### src/rtl/lp_pkg.sv
// Shared constants and FSM state type for the Zigbee post-demodulation
// boxcar low-pass / decimator.
package lp_pkg;

  localparam int DATA_W    = 7;
  localparam int TAPS      = 8;
  localparam int LOG2_TAPS = $clog2(TAPS);
  localparam int DECIM     = 2;
  localparam int ACC_W     = DATA_W + LOG2_TAPS;

  typedef enum logic {
    FILL = 1'b0,
    RUN  = 1'b1
  } lp_state_t;

endpackage

### src/rtl/boxcar_channel.sv
// One channel of the moving-average filter: delay line, running sum and
// output register. The running sum is updated on every accepted sample.
module boxcar_channel #(
  parameter int DATA_W = lp_pkg::DATA_W,
  parameter int TAPS   = lp_pkg::TAPS
) (
  input  logic                     clk,
  input  logic                     resetn,
  input  logic                     accept,
  input  logic                     emit,
  input  logic signed [DATA_W-1:0] x,
  output logic signed [DATA_W-1:0] y
);
  import lp_pkg::*;

  localparam int SH    = $clog2(TAPS);
  localparam int SUM_W = DATA_W + SH;

  // Arithmetic shift gives floor division; the mean of TAPS in-range
  // samples always fits back into DATA_W, so no saturation is needed.
  function automatic logic signed [DATA_W-1:0] shr_floor(
    input logic signed [SUM_W-1:0] s
  );
    logic signed [SUM_W-1:0] t;
    t = s >>> SH;
    return t[DATA_W-1:0];
  endfunction

  logic signed [DATA_W-1:0] dly_p0 [TAPS];
  logic signed [SUM_W-1:0]  acc_p0;
  logic signed [SUM_W-1:0]  acc_nxt;

  always_comb acc_nxt = acc_p0 + SUM_W'(x) - SUM_W'(dly_p0[TAPS-1]);

  // Stage p0 -> output register
  always_ff @(posedge clk or negedge resetn) begin
    if (!resetn) begin
      acc_p0 <= '0;
      y      <= '0;
      for (int k = 0; k < TAPS; k++) dly_p0[k] <= '0;
    end else if (accept) begin
      acc_p0    <= acc_nxt;
      dly_p0[0] <= x;
      for (int k = 1; k < TAPS; k++) dly_p0[k] <= dly_p0[k-1];
      if (emit) y <= shr_floor(acc_nxt);
    end
  end

endmodule

### src/rtl/lowpass_decim.sv
// Boxcar low-pass on baseband I/Q followed by decimation; drives a one-cycle
// lp_rdy strobe alongside each new filtered sample.
module lowpass_decim #(
  parameter int DATA_W = lp_pkg::DATA_W,
  parameter int TAPS   = lp_pkg::TAPS,
  parameter int DECIM  = lp_pkg::DECIM
) (
  input  logic                     clk,
  input  logic                     resetn,
  input  logic signed [DATA_W-1:0] I_BB,
  input  logic signed [DATA_W-1:0] Q_BB,
  input  logic                     demod_rdy,
  output logic signed [DATA_W-1:0] I_LP,
  output logic signed [DATA_W-1:0] Q_LP,
  output logic                     lp_rdy
);
  import lp_pkg::*;

  localparam int FILL_W = $clog2(TAPS);
  localparam int DEC_W  = (DECIM > 1) ? $clog2(DECIM) : 1;
  localparam logic [FILL_W-1:0] FILL_LAST = FILL_W'(TAPS - 1);
  localparam logic [DEC_W-1:0]  DEC_LAST  = DEC_W'(DECIM - 1);
  // Phase after the first output; wraps straight to 0 when DECIM is 1.
  localparam logic [DEC_W-1:0]  DEC_FIRST = (DECIM > 1) ? DEC_W'(1) : '0;

  lp_state_t         state;
  lp_state_t         state_nxt;
  logic [FILL_W-1:0] fill_cnt;
  logic [FILL_W-1:0] fill_cnt_nxt;
  logic [DEC_W-1:0]  dec_cnt;
  logic [DEC_W-1:0]  dec_cnt_nxt;
  logic              emit_p0;

  always_ff @(posedge clk or negedge resetn) begin
    if (!resetn) begin
      state    <= FILL;
      fill_cnt <= '0;
      dec_cnt  <= '0;
      lp_rdy   <= 1'b0;
    end else begin
      state    <= state_nxt;
      fill_cnt <= fill_cnt_nxt;
      dec_cnt  <= dec_cnt_nxt;
      lp_rdy   <= emit_p0;
    end
  end

  always_comb begin
    state_nxt    = state;
    fill_cnt_nxt = fill_cnt;
    dec_cnt_nxt  = dec_cnt;
    emit_p0      = 1'b0;
    if (demod_rdy) begin
      case (state)
        FILL: begin
          if (fill_cnt == FILL_LAST) begin
            emit_p0     = 1'b1;
            state_nxt   = RUN;
            dec_cnt_nxt = DEC_FIRST;
          end else begin
            fill_cnt_nxt = fill_cnt + 1'b1;
          end
        end
        RUN: begin
          emit_p0     = (dec_cnt == '0);
          dec_cnt_nxt = (dec_cnt == DEC_LAST) ? '0 : dec_cnt + 1'b1;
        end
        default: state_nxt = FILL;
      endcase
    end
  end

  // Stage p0 -> registered outputs (inside each channel)
  boxcar_channel #(.DATA_W(DATA_W), .TAPS(TAPS)) u_chan_i (
    .clk    (clk),
    .resetn (resetn),
    .accept (demod_rdy),
    .emit   (emit_p0),
    .x      (I_BB),
    .y      (I_LP)
  );

  boxcar_channel #(.DATA_W(DATA_W), .TAPS(TAPS)) u_chan_q (
    .clk    (clk),
    .resetn (resetn),
    .accept (demod_rdy),
    .emit   (emit_p0),
    .x      (Q_BB),
    .y      (Q_LP)
  );

endmodule

### config.mk
export PLATFORM = ihp-sg13g2
export DESIGN_NAME = lowpass_decim
export DESIGN_NICKNAME = d
export VERILOG_FILES = /design/src/rtl/lp_pkg.sv /design/src/rtl/boxcar_channel.sv /design/src/rtl/lowpass_decim.sv
export SDC_FILE = /design/constraint.sdc
export NUM_CORES = 1
export LEC_CHECK = 0
export BUFFER_PORTS_ARGS = -buffer_cell sg13g2_buf_4
export CAP_MARGIN = 20
export CORE_ASPECT_RATIO = 2
export CORE_UTILIZATION = 50
export CTS_BUF_LIST = sg13g2_buf_16
export DETAILED_ROUTE_END_ITERATION = 16
export PLACE_DENSITY = 0.72
export SYNTH_ARGS = -nofsm -noshare
export SYNTH_HDL_FRONTEND = slang
export SYNTH_SLANG_ARGS = --single-unit
### constraint.sdc
create_clock -name clk -period 1.8 [get_ports clk]
set_input_delay 0.45 -clock clk [delete_from_list [all_inputs] [get_ports clk]]
set_output_delay 0.45 -clock clk [all_outputs]
set_load 0.01 [all_outputs]
==> results.yml <==
clock_tree:
  cts_hold_buf: 0
  clockBufferDepth: 3
  cts_buffers: 49
  htree_levels: 5
  cts_tree: "built"
  path_clk_slew_ns: 0.02
  cts_sinks: 152
  clkLatencyLatePin_ns: 0.29
  cts-root-buf: "buf_16"
yosys:
  synth_area_leader_cell: "dfrbpq_1"
  synth_area_leaders: "dfrbpq_1, mux2_1, xnor2_1"
  synthFlopType: "dfrbpq_1"
  yosysSeqAreaShare_pct: 51.2
  synthCells: 758
  syn-num-nets: 775
  ys_ff_latch: 152
  syn_area_um2: 14500
  yosys_warnings: 1
  yosys.area.top_type_share_pct: 51.2
  syn_area_per_cell_um2: 19.2
  yosysUniqueCellTypes: 37
sta:
  hold_violations: 0
  fanout_violations: 1
  worstMarginPinSlew_ns: 0.324
  setup_viol: 0
  finalClockSkew_ns: 0.00549
  fmax_ghz: 0.587
  period_minus_slack_ns: 1.70
  finalMaxSlewViolations: 0
  tns_ns: 0
  rsz0062_at_grt: "no"
  fin_crit_sh_pct: 94.6
  slew-limit-headroom_pct: 87.1
cells_and_area:
  final_util_pct: 61.9
  layout.nets: 945
  finalInstanceArea_um2: 17700
  area_growth_pct: 21.8
  drive_above_1_share_pct: 11.9
  n_fill_cell: 1343
  antenna_cells: 0
floorplan:
  die_area_um2: 43000
  initial_core_util_pct: 50.9
  taps: 0
  die_w_um: 156
  core_area_um2: 28600
  ios: 32
  chipHeight_um: 276
  fp-row-count: 63
route:
  vias: 6188
  post_drt_via_cell_ratio: 6.63
  firstDrtPassIters: 5
  ant_nets: 0
  wl_mm: 23.9
  drt_iter0_markers: 464
  detail_route.wl_per_cell_um: 25.6
  drc: 0
global_routing:
  antenna_found_initial: 0
  grt_usage_pct: 7.63
  grt_first_pass_wirelength_mm: 38.8
  gr-total-overflow: 0
  grt_pass1_vias: 6066
  grt_max_degree: 17
placed_design:
  placed_area_um2: 15400
  io_buffers: 31
  hpwl_mm: 17.2
  place.gp.congestion: 0.466
critical_path:
  crit_arrival_ns: 1.87
  cp-start-kind: "input pin"
  cp_max_fo: 6
  path_class: "in2reg"
  required_ns: 1.97
  cp-end-kind: "flop"
power_and_ir_drop:
  vdd_ir_drop_max_mv: 30.2
  power_density_nw_per_um2: 935
  leakage_uw: 0.837
status:
  outcome: "finished, violations left"
  violations: "fanout limit"
worst_hold_path:
  hp-class: "reg2reg"
run:
  drv_cap: 0
per-layer routing:
layer / vias to the layer above / part of all wire [%] / wire (µm) / track usage [%]
Metal3: 247 / 37 / 8900 / 9.83
Metal2: 2819 / 58 / 13900 / 21.8
Metal4: 4 / 4.7 / 1130 / 0.145
Metal5: - / 0.025 / 6 / 0
Metal1: 3118 / - / - / -
cell families after synthesis:
logic type      after synthesis  synth area share (%)
buf+inv                      78                  5.29
simple gates                222                  13.8
xor+xnor                     51                  5.09
mux                         119                  14.9
compound gates              136                  9.73
flops                       152                  51.2
worst paths after layout:
path / start / endpoint / slack [ns] / cells past startpoint
max reg2reg: u_chan_i.acc_p0[5] / u_chan_i.y[5] / 0.12 / 12
max: I_BB[0] / u_chan_i.y[6] / 0.1 / 12
min in group asynchronous: resetn / u_chan_q.dly_p0[14] / 0.52 / 2
min: u_chan_q.y[4] / u_chan_q.y[4] / 0.28 / 2
max in group asynchronous: resetn / u_chan_i.dly_p0[40] / 0.92 / 3
min reg2reg: u_chan_q.y[4] / u_chan_q.y[4] / 0.28 / 2
per-stage QoR:
stage	std cells	hold slack (ns)	power [µW]	worst slack, ns
4_1_cts	932	0.284	16500	0.0664
6_report	934	0.283	16500	0.0966
3_5_place_dp	875	0.278	11100	-0.217
3_3_place_gp	875	0.279	10900	-0.191
5_1_grt	934	0.305	17300	0.00633
2_1_floorplan	758	0.268	9920	-0.0910
placed cells by master (no fill, tap or decap), drive strengths merged, types with 9 or more instances in the layout:
cell type | Yosys | routed
a21oi | 42 | 42
nand2 | 55 | 55
nor4 | 9 | 9
mux2 | 119 | 119
or2 | 10 | 10
a22oi | 10 | 10
nor3 | 9 | 9
a21o | 24 | 24
xor2 | 13 | 13
nand2b | 19 | 19
inv | 20 | 28
a221oi | 9 | 9
nor2 | 39 | 39
nand3 | 23 | 23
xnor2 | 38 | 38
nor2b | 16 | 16
buf | 58 | 226
o21ai | 51 | 51
and2 | 14 | 14
dfrbpq | 152 | 152
Yosys cell counts, types with 8 or more instances:
library cell and n:
dfrbpq_1 152, mux2_1 119, nand2_1 54, o21ai_1 51
buf_1 38, nor2_1 38, xnor2_1 38, a21oi_1 37
a21o_1 24, nand3_1 23, inv_1 19, nand2b_1 17
nor2b_1 15, and2_1 14, xor2_1 13, a22oi_1 10
a221oi_1 9, nor3_1 9, nor4_1 8, or2_1 8
or4_1 8
worst max-delay path, cell delays in order:
cell      delay [ns]
buf_4           0.08
o21ai_1         0.06
a21o_1          0.14
a221oi_1        0.20
a21oi_2         0.10
a221oi_1        0.15
buf_2           0.14
o21ai_1         0.07
buf_2           0.11
nand2_2         0.05
mux2_1          0.16
or4_1           0.15
state kept, by name (all words and copies together) (netlist names):
| name | cells |
|---|---|
| u_chan_i.dly_p0 | 56 |
| u_chan_q.dly_p0 | 56 |
| u_chan_i.acc_p0 | 10 |
| u_chan_q.acc_p0 | 10 |
| u_chan_i.y | 7 |
| u_chan_q.y | 7 |
| fill_cnt | 3 |
| dec_cnt | 1 |
| lp_rdy | 1 |
| state | 1 |
power breakdown:
group / total, µW / switching (µW) / internal [µW]
logic: 4620 / 2290 / 2330
clock network: 5340 / 1390 / 3950
registers: 6590 / 562 / 6020
total: 16500 / 4240 / 12300
cell type report:
| type | count | area [µm²] | area share, % |
|---|---|---|---|
| Clock buffer | 49 | 2220 | 12.6 |
| Inverter | 20 | 111 | 0.625 |
| Sequential cell | 152 | 7450 | 42.1 |
| Timing Repair Buffer | 177 | 1560 | 8.79 |
| Clock inverter | 8 | 43.5 | 0.246 |
| Multi-Input combinational cell | 528 | 6320 | 35.7 |
timing repair:
action,CTS,global route
setup buffers,0,2
resized for setup,0,3
setup endpoints to repair,0,6
Power figures use the tool's default switching activity.
